==> config.mk <==
export PLATFORM = asap7
export DESIGN_NAME = spi_rx
export DESIGN_NICKNAME = d
export VERILOG_FILES = /design/src/rtl/spi_rx.sv
export SDC_FILE = /design/constraint.sdc
export NUM_CORES = 1
export LEC_CHECK = 0
export ABC_AREA = 0
export BUFFER_PORTS_ARGS = -buffer_cell BUFx2_ASAP7_75t_R
export CAP_MARGIN = 5
export CORE_MARGIN = 1
export CORE_UTILIZATION = 51
export CORNER = WC
export DETAILED_ROUTE_END_ITERATION = 6
export PLACE_DENSITY = 0.72
export SLEW_MARGIN = 20
export SYNTH_ARGS = -nofsm -noshare
export SYNTH_HDL_FRONTEND = slang
export SYNTH_SLANG_ARGS = --single-unit
export TNS_END_PERCENT = 20
==> constraint.sdc <==
# times in ps, capacitances in fF
create_clock -name clk -period 438 [get_ports clk]
set_clock_uncertainty 5 [all_clocks]
set_input_delay 21.9 -clock clk [delete_from_list [all_inputs] [get_ports clk]]
set_output_delay 21.9 -clock clk [all_outputs]
set_load 2 [all_outputs]
==> src/rtl/spi_rx.sv <==
// Serial digit-link receiver: deserializes 16-bit MSB-first frames {4 x, addr, digit} into a 16-entry digit bank.
// Latency: frame_valid 1 cycle after the 16th sampling edge; rd_data 1 cycle after rd_addr. No backpressure.
module spi_rx #(
    parameter int FRAME_BITS = 16,
    parameter int ADDR_W     = 4,
    parameter int DATA_W     = 8
) (
    input  logic              clk,
    input  logic              rst,
    input  logic              ss,
    input  logic              data_in,
    input  logic [ADDR_W-1:0] rd_addr,
    output logic [DATA_W-1:0] rd_data,
    output logic [ADDR_W-1:0] addr_out,
    output logic [DATA_W-1:0] data_out,
    output logic              frame_valid,
    output logic              frame_err,
    output logic              busy
);
    localparam int CNT_W = $clog2(FRAME_BITS);
    localparam int KEEP_W = ADDR_W + DATA_W;
    localparam int DEPTH = 2 ** ADDR_W;

    typedef enum logic [1:0] {IDLE, SHIFT, HOLD} state_t;

    state_t              state_q;
    logic [CNT_W-1:0]    cnt_q;
    // Only the low addr+digit bits are kept; the don't-care nibble shifts off the top.
    logic [KEEP_W-2:0]   shreg_q;
    logic [DATA_W-1:0]   bank_q [DEPTH];
    logic [DATA_W-1:0]   rd_data_q;
    logic [ADDR_W-1:0]   addr_out_q;
    logic [DATA_W-1:0]   data_out_q;
    logic                frame_valid_q;
    logic                frame_err_q;
    logic                busy_q;

    logic [KEEP_W-1:0]   frame_d;
    logic [ADDR_W-1:0]   waddr_d;
    logic [DATA_W-1:0]   wdata_d;
    logic                wr_en_d;

    assign frame_d = {shreg_q, data_in};
    assign waddr_d = frame_d[KEEP_W-1:DATA_W];
    assign wdata_d = frame_d[DATA_W-1:0];
    assign wr_en_d = (state_q == SHIFT) && ss && (cnt_q == CNT_W'(FRAME_BITS - 1));

    always_ff @(posedge clk) begin
        if (rst) begin
            state_q       <= IDLE;
            cnt_q         <= '0;
            shreg_q       <= '0;
            rd_data_q     <= '0;
            addr_out_q    <= '0;
            data_out_q    <= '0;
            frame_valid_q <= 1'b0;
            frame_err_q   <= 1'b0;
            busy_q        <= 1'b0;
            for (int i = 0; i < DEPTH; i++) bank_q[i] <= '0;
        end else begin
            frame_valid_q <= 1'b0;
            frame_err_q   <= 1'b0;
            // Write-first: a read of the address being written sees the new digit.
            rd_data_q <= (wr_en_d && (waddr_d == rd_addr)) ? wdata_d : bank_q[rd_addr];
            if (wr_en_d) bank_q[waddr_d] <= wdata_d;

            case (state_q)
                IDLE: begin
                    if (ss) begin
                        shreg_q <= {{(KEEP_W-2){1'b0}}, data_in};
                        cnt_q   <= CNT_W'(1);
                        state_q <= SHIFT;
                        busy_q  <= 1'b1;
                    end
                end
                SHIFT: begin
                    if (!ss) begin
                        frame_err_q <= 1'b1;
                        cnt_q       <= '0;
                        state_q     <= IDLE;
                        busy_q      <= 1'b0;
                    end else if (wr_en_d) begin
                        addr_out_q    <= waddr_d;
                        data_out_q    <= wdata_d;
                        frame_valid_q <= 1'b1;
                        cnt_q         <= '0;
                        state_q       <= HOLD;
                        busy_q        <= 1'b0;
                    end else begin
                        shreg_q <= frame_d[KEEP_W-2:0];
                        cnt_q   <= cnt_q + CNT_W'(1);
                    end
                end
                HOLD: begin
                    if (!ss) state_q <= IDLE;
                end
                default: begin
                    state_q <= IDLE;
                    busy_q  <= 1'b0;
                end
            endcase
        end
    end

    assign rd_data     = rd_data_q;
    assign addr_out    = addr_out_q;
    assign data_out    = data_out_q;
    assign frame_valid = frame_valid_q;
    assign frame_err   = frame_err_q;
    assign busy        = busy_q;
endmodule

==> results of run 1 <==
layout by cell type (no fill, tap or decap), types with 14 or more instances in the layout:
cell,count
AND2x2,31
AND3x1,23
AO21x1,34
BUFx10,17
BUFx2,69
DFFHQNx1,161
INVx1,87
NAND2x1,55
NOR2x1,14
OA211x2,55
OA21x2,16
OAI21x1,122
OR3x1,168
timing repair:
action                     CTS  global route
hold buffers                 4             0
setup endpoints to repair    1            89
hold endpoints to repair    12             0
resized for setup            1            13
cell usage after synthesis (12+ instances only):
master and instances:
AND2x2 31, AND3x1 28, AO21x1 34, BUFx2 82, DFFHQNx1 168, INVx1 87, NAND2x1 55, NOR2x1 14
OA211x2 55, OA21x2 16, OAI21x1 122, OAI22x1 12, OR3x1 169
area by class of cell:
class / instances / area share [%]
Inverter: 87 / 2.96
Sequential cell: 168 / 38.2
Clock inverter: 9 / 1.01
Timing Repair Buffer: 89 / 5.70
Clock buffer: 23 / 3.91
Tap cell: 112 / 2.54
Multi-Input combinational cell: 577 / 45.7
layer usage:
layer	wire length, µm	vias up	part of all wire (%)	GRT usage [%]
M1	-	3227	-	-
M7	0	-	0	0
M4	272	52	10	2.73
M5	42	4	1.6	1.94
M3	1290	566	49	21.1
M6	2	0	0.077	0
M2	1000	4603	38	25.5
worst max-delay path by stage:
| stage | to | slack, ps |
|---|---|---|
| floorplan | rd_data[4]$_SDFF_PP0_ | -24 |
| global placement | bank_q[7][4]$_SDFFCE_PN0P_ | 18 |
| detailed placement | bank_q[7][0]$_SDFFCE_PN0P_ | 13 |
| CTS | bank_q[3][0]$_SDFFCE_PN0P_ | 3 |
| global route | bank_q[3][0]$_SDFFCE_PN0P_ | -3 |
| finish | bank_q[3][0]$_SDFFCE_PN0P_ | 5 |
flip-flops by register name, summed over array words and instances (netlist names):
name and count:
addr_out 4, bank_q 128, busy 1, cnt_q 4
data_out 8, frame_err 1, frame_valid 1, rd_data 8
shreg_q 11, state_q 2
logic make-up (layout without fill, tap and decap cells):
family	Yosys count	count (layout)	share of synthesized area (%)
xor+xnor	4	4	0.539
buf+inv	185	208	9.63
flops	168	168	41.1
compound gates	257	257	25.1
simple gates	316	316	23.6
tightest hold or removal path: stages:
cell and delay [ps]:
BUFx2 19, BUFx2 31, OR3x1 24, OA211x2 36
metrics by stage:
step	hold WS, ps	util (%)	area [µm²]
finish	7.89	55.9	129
CTS	3.28	55.8	128
detailed placement	72.3	52.9	122
global placement	72.8	52.9	122
global route	2.56	55.9	129
floorplan	68.0	-	119
power by group through the flow:
stage,sequential (µW),combinational (µW),clock [µW]
6_report,362,54.7,346
5_1_grt,362,56.8,358
4_1_cts,362,54.4,346
3_5_place_dp,375,53.7,0
3_3_place_gp,375,53.6,0
2_1_floorplan,374,46.9,0
==> results.yml, run 1 <==
yosys:
  synthCells: 930
  synth_area_um2: 119
  synth_flop_cell: "DFFHQNx1"
  yosysSeqAreaShare_pct: 41.1
  avgSynthCellArea_um2: 0.128
  yosys_warnings: 1
  ys_async_sr_fraction_pct: 0
  synthesis.nets: 938
  synth.area.top_cells: "DFFHQNx1 (41%), OR3x1 (12%), OAI21x1 (12%), OA211x2 (5.4%), BUFx2 (5.0%)"
  ys_types: 26
  synth-seq-cells: 168
  synth_top_area_cell: "DFFHQNx1"
  netlist.area_leader.share_pct: 41.1
global_route:
  grt_max_degree: 85
  grt_pass1_vias: 7467
  gr-total-overflow: 0
  grt_usage_pct: 10.5
  grt_pass1_wl_mm: 3.99
route:
  drtIter0Drc: 261
  via_per_inst: 7.94
  antenna_left: 0
  remaining_drc_errors: 0
  dr.pass1.iters: 4
  num_vias: 8452
  drt-total-wl_mm: 2.61
  wl_per_cell_um: 2.45
cells_and_area:
  multi_input_area_um2: 58.8
  drive_above_1_share_pct: 26.0
  diodes: 0
  register_area_um2: 49.1
  layout.cells.non_filler: 1065
  num-nets-final: 948
  fillers: 1150
  syn_to_final_growth_pct: 8.02
cts:
  cts.reportedPaths.clkPinSlew_ps: 26
  insertion_delay_ps: 128
  cts_root_buf: "BUFx4"
  cts_buffer_depth: 2
  cts_buffers: 17
  cts_tree: "done"
  postCtsSetupBuffers: 0
  clock_sink_count: 168
  htreeDepth: 4
sta:
  fin_ws_ps: 5.20
  relSlewSlack_pct: 23.7
  period_needed_ps: 433
  finalCritPeriodShare_pct: 98.8
  slew_violations: 0
  setup_viol: 0
  tightest_slew_ps: 244
  fmax_mhz: 2310
  grt_setup_unrepaired: "yes"
  finalHoldViolCount: 0
  setup_tns_ps: 0
place:
  detailedPlace.worstSlack_ps: 12.7
  hpwl_mm: 1.78
  portBuffers: 30
  placed_cells: 1029
  place.gp.congestion: 0.586
critical_path:
  r2r_cells: 7
  crit_slowest_cell: "DFFHQNx1"
  crit_type: "reg -> reg"
  reg2reg_setup_slack_ps: 5
  critPathBufInv: 2
  timing.rr.start: "cnt_q[0]$_SDFFE_PP0P_"
  r2r_end: "bank_q[3][0]$_SDFFCE_PN0P_"
  worstPathRequired_ps: 545
  cp_max_fo: 16
  max_stage_delay_ps: 86
  worst_path_dominant_cell_family: "simple AND/OR/NAND/NOR gates"
  cp_cell_sequence: "BUFx2, NOR3x1, AND5x1, BUFx6f, AND3x1, OR3x1, OAI21x1"
  start_kind: "flip-flop"
  worstPathArrival_ps: 540
  critPathCaptureType: "flip-flop"
  crit_start: "cnt_q[0]$_SDFFE_PP0P_"
  crit_cells: 7
power:
  p_total_uw: 763
  power_switching_uw: 178
  p_leak_uw: 1.67
  clockPowerShare_pct: 45.3
  power.density_nw_per_um2: 5930
  comb_power_share_pct: 7.2
  switching_share_pct: 23.3
  power_report.internal_total_uw: 583
  seqPwrFrac_pct: 47.5
  ir_drop_v: 0.00287
floorplan:
  die_h_um: 17.3
  start_util_pct: 51.7
  die_x_um: 17.3
  dieArea_um2: 299
  coreArea_um2: 230
  rows: 56
  io_pins: 31
run_status:
  status: "completed"
min_path:
  hp-start: "data_in"
  hold_path_end: "rd_data[0]$_SDFF_PP0_"
  min_path_cells: 4
  hp-class: "in -> reg"
job:
  maxCapViolations: 0
Note: power is estimated with default switching activity, not from simulation.
==> run 2: changes to the inputs <==
- GPL_ROUTABILITY_DRIVEN: unset -> 0
- SLEW_MARGIN: 20 -> unset
- clock period: 438 -> 380 ps (I/O delays scaled with it)
==> results.yml, run 2 (synthesized netlist as in run 1, its figures left out) <==
run_status:
  status: "finished with violations"
  violations: "negative setup slack"
route:
  antenna_left: 0
  dr.pass1.iters: 4
  via_per_inst: 7.81
  wl_m2_mm: 1.05
  drtIter0Drc: 243
  dr_wl_m4_um: 263
  remaining_drc_errors: 0
  drt-total-wl_mm: 2.70
  num_vias: 8682
  wl_per_cell_um: 2.43
  dr_wl_m3_mm: 1.33
floorplan:
  start_util_pct: 51.7
  io_pins: 31
  die_x_um: 17.3
  die_h_um: 17.3
  dieArea_um2: 299
  coreArea_um2: 230
  rows: 56
critical_path:
  cp_cell_sequence: "OR4x1, OR4x1, BUFx6f, OR4x2, OAI21x1"
  worstPathRequired_ps: 468
  max_stage_delay_ps: 98
  crit_slowest_cell: "OR4x2"
  cpMostUsedCell: "OR4x1"
  crit_type: "reg -> reg"
  critPathBufInv: 1
  critPathCaptureType: "flip-flop"
  worstPathArrival_ps: 514
  cp_max_fo: 17
  start_kind: "flip-flop"
  worst_path_dominant_cell_family: "simple AND/OR/NAND/NOR gates"
cells_and_area:
  reg_top3: "bank_q x128, shreg_q x11"
  diodes: 0
  syn_to_final_growth_pct: 13.2
  num-nets-final: 994
  layout.cells.non_filler: 1111
  drive_above_1_share_pct: 29.1
  mostFrequentLayoutCell: "OR3x1"
  layout_common_cells: "OR3x1 (169), DFFHQNx1 (161), OAI21x1 (122), INVx1 (87), BUFx2 (78)"
  largest_reg_flops: 128
  largest_register: "bank_q"
cts:
  cts.reportedPaths.clkPinSlew_ps: 27
  clock_sink_count: 168
  cts_root_buf: "BUFx4"
  cts_tree: "done"
  htreeDepth: 4
  cts_buffer_depth: 2
  cts_buffers: 17
  insertion_delay_ps: 127
job:
  maxCapViolations: 0
min_path:
  hp-class: "in -> reg"
place:
  placed_cells: 1064
  hpwl_mm: 1.88
  detailedPlace.worstSlack_ps: -40.3
  portBuffers: 30
power:
  p_leak_uw: 1.85
  power.density_nw_per_um2: 6910
  ir_drop_v: 0.00348
  p_total_uw: 931
sta:
  fin_ws_ps: -45.5
  whs_ps: 17.4
  tightest_slew_ps: 263
  finalHoldViolCount: 0
  setup_tns_ps: -4062
  relSlewSlack_pct: 18.0
  finalCritPeriodShare_pct: 112
  slew_violations: 0
  period_needed_ps: 425
  fmax_mhz: 2350
  grt_setup_unrepaired: "yes"
  setup_viol: 155
global_route:
  grt_pass1_wl_mm: 4.10
  grt_pass1_vias: 7644
  grt_usage_pct: 10.9
  grt_max_degree: 49
  gr-total-overflow: 0
[run 2: cell count changes in the layout (fill, tap and decap cells not counted), sizes merged]
cell     before  now
BUF         112  161
INV          94   92
CKINVDC       2    1
[run 2: through the flow]
step           utilization [%]  instance area [µm²]
5_1_grt                   58.5                  135
2_1_floorplan                -                  119
6_report                  58.5                  135
4_1_cts                   58.4                  134
3_3_place_gp              54.8                  126
3_5_place_dp              54.8                  126
[run 2: timing repair]
| item | in CTS | in global routing |
|---|---|---|
| setup buffers | 2 | 4 |
| setup endpoints to repair | 160 | 160 |
| endpoints found under the hold margin | 14 | 0 |
| hold buffers | 8 | 0 |
| gates cloned | 1 | 0 |
| pin swaps | 16 | 9 |
| gates resized for setup | 13 | 4 |
[run 2: final timing paths]
check | start | to | slack [ps] | depth (start not counted)
worst max-delay path | cnt_q[2]$_SDFFE_PP0P_ | bank_q[7][0]$_SDFFCE_PN0P_ | -45 | 5
worst min-delay path | ss | cnt_q[3]$_SDFFE_PP0P_ | 17 | 4
worst max register to register | cnt_q[2]$_SDFFE_PP0P_ | bank_q[7][0]$_SDFFCE_PN0P_ | -45 | 5
worst min register to register | data_out[7]$_SDFFE_PP0P_ | data_out[7]$_SDFFE_PP0P_ | 73 | 1
[run 2: routing by layer]
metal	part of all wire (%)	track usage, %	up-vias
M7	0	0	-
M2	39	26.5	4747
M4	9.8	2.53	59
M1	-	-	3319
M6	0.15	0	0
M5	1.5	1.78	2
M3	49	22.1	555
[run 2: area by class of cell]
cell class	instances	area (µm²)
repair buffers	135	12.7
fillers	1152	95.5
flip-flops and latches	168	49.1
multi-input cells	577	59.0
inverters	87	3.81
well taps	112	3.27
clock inverters	6	0.846
clock buffers	26	6.15
[run 2: power breakdown]
group          switching [µW]  internal, µW
clock network             167           280
logic                    37.6          28.9
registers                1.35           415
[run 2: tightest hold or removal path, cell delays in order]
cell and delay, ps:
BUFx2 19, BUFx2 30, OA211x2 38, OA211x2 35
==> run 3: changes to the inputs <==
- CORE_ASPECT_RATIO: unset -> 1.75
==> results.yml, run 3 (synthesized netlist as in run 1, its figures left out) <==
cells_and_area:
  mostFrequentLayoutCell: "OR3x1"
  drive_above_1_share_pct: 29.3
  fin_area_um2: 136
  diodes: 0
  largest_register: "bank_q"
  reg_top3: "bank_q x128, shreg_q x11"
  fin_util_pct: 59.0
  syn_to_final_growth_pct: 13.9
  layout.cells.non_filler: 1142
  largest_reg_flops: 128
  layout_common_cells: "OR3x1 (169), DFFHQNx1 (161), OAI21x1 (122), INVx1 (87), BUFx2 (75)"
  num-nets-final: 989
critical_path:
  reg2reg_setup_slack_ps: -39
  cpMostUsedCell: "OR4x1"
  cp_cell_sequence: "OR4x1, OR4x1, BUFx3, OR3x1, BUFx6f, OAI21x1"
  timing.rr.start: "cnt_q[2]$_SDFFE_PP0P_"
  r2r_cells: 6
  worstPathArrival_ps: 515
  cp_max_fo: 8
  max_stage_delay_ps: 82
  r2r_end: "bank_q[0][6]$_SDFFCE_PN0P_"
  start_kind: "flip-flop"
  crit_slowest_cell: "DFFHQNx1"
  crit_type: "reg -> reg"
  worstPathRequired_ps: 476
  critPathCaptureType: "flip-flop"
floorplan:
  io_pins: 31
  dieArea_um2: 301
  rows: 74
  coreArea_um2: 230
  die_x_um: 13.6
  die_h_um: 22.2
  start_util_pct: 51.8
route:
  wl_per_cell_um: 2.37
  routed.top_layer: "M5"
  remaining_drc_errors: 0
  num_vias: 8584
  dr_wl_m4_um: 203
  dr.pass1.iters: 4
  drtIter0Drc: 171
  via_per_inst: 7.52
  dr_wl_m3_mm: 1.56
  antenna_left: 0
  wl_m2_um: 865
  drt-total-wl_mm: 2.71
cts:
  cts.reportedPaths.clkPinSlew_ps: 24
  insertion_delay_ps: 130
  htreeDepth: 4
  cts_tree: "done"
  cts_root_buf: "BUFx4"
  cts_buffers: 17
  clock_sink_count: 168
  cts_buffer_depth: 2
sta:
  period_needed_ps: 419
  grt_setup_unrepaired: "yes"
  slew_violations: 0
  tightest_slew_ps: 256
  finalHoldViolCount: 0
  fmax_mhz: 2390
  relSlewSlack_pct: 20.1
  setup_viol: 149
  fin_ws_ps: -38.9
  finalCritPeriodShare_pct: 110
place:
  hpwl_mm: 1.96
  dpl_cell_area_um2: 127
  portBuffers: 30
  detailedPlace.worstSlack_ps: -37.6
  placed_cells: 1097
global_route:
  grt_pass1_vias: 7792
  grt_pass1_wl_mm: 4.12
  gr-total-overflow: 0
  grt_usage_pct: 11.3
  grt_max_degree: 61
power:
  ir_drop_v: 0.00291
  power.density_nw_per_um2: 6940
  p_leak_uw: 1.85
run_status:
  violations: "negative setup slack"
  status: "finished with violations"
min_path:
  hp-start: "rst"
  hold_path_end: "bank_q[14][0]$_SDFFCE_PN0P_"
  min_path_cells: 4
  hp-class: "in -> reg"
job:
  maxCapViolations: 0
[run 3: changes by cell type in the layout (fill, tap and decap cells not counted), sizes merged]
cell     previous run  this run
CKINVDC             1         0
INV                92        93
BUF               161       156
[run 3: where the power goes]
part           total, µW  leakage [µW]  internal [µW]  switching, µW
sequential           417         0.427            415           1.53
clock                457         0.147            293            164
combinational       68.1          1.28           28.8           38.0
total                942          1.85            737            204
[run 3: layer usage]
metal  vias up  track usage, %
M2        4768            21.7
M1        3309               -
M4          58            2.59
M5           0            3.14
M7           -               0
M3         449            26.8
M6           0               0
[run 3: cell type report]
class	count	area, µm²
Tap cell	148	4.32
Sequential cell	168	49.1
Clock buffer	26	6.43
Clock inverter	6	0.598
Fill cell	1220	94.1
Timing Repair Buffer	130	12.3
Multi-Input combinational cell	577	59.1
Inverter	87	3.81
[run 3: worst max-delay path by stage]
stage / slack (ps) / startpoint / cells after the start / end
detailed placement: -38 / cnt_q[1]$_SDFFE_PP0P_ / 5 / rd_data[7]$_SDFF_PP0_
floorplan: -82 / cnt_q[0]$_SDFFE_PP0P_ / 8 / rd_data[4]$_SDFF_PP0_
global placement: -34 / cnt_q[2]$_SDFFE_PP0P_ / 5 / rd_data[7]$_SDFF_PP0_
finish: -39 / cnt_q[2]$_SDFFE_PP0P_ / 6 / bank_q[0][6]$_SDFFCE_PN0P_
global route: -49 / cnt_q[1]$_SDFFE_PP0P_ / 6 / bank_q[5][5]$_SDFFCE_PN0P_
CTS: -35 / cnt_q[2]$_SDFFE_PP0P_ / 6 / bank_q[13][5]$_SDFFCE_PN0P_
[run 3: metrics by stage]
stage	hold slack, ps	TNS, ps	power [µW]
3_3_place_gp	67.9	-3330	498
6_report	11.0	-4310	942
5_1_grt	1.20	-5900	961
2_1_floorplan	65.1	-8940	485
4_1_cts	0.960	-4241	944
3_5_place_dp	68.5	-3810	498
[run 3: repair_timing]
item	CTS	global route
setup buffers	5	0
endpoints found under the setup margin	159	160
hold endpoints to repair	11	0
gates resized for setup	15	7
cloned	3	0
hold buffers	5	0
pin swaps	13	16
[run 3: critical path: cells and delay by family (launching register included)]
family	cells	cell delay [ps]
AND/OR/NAND/NOR	3	198
buffers and inverters	2	84
flip-flops	1	82
AO/OA/AOI/OAI	1	19
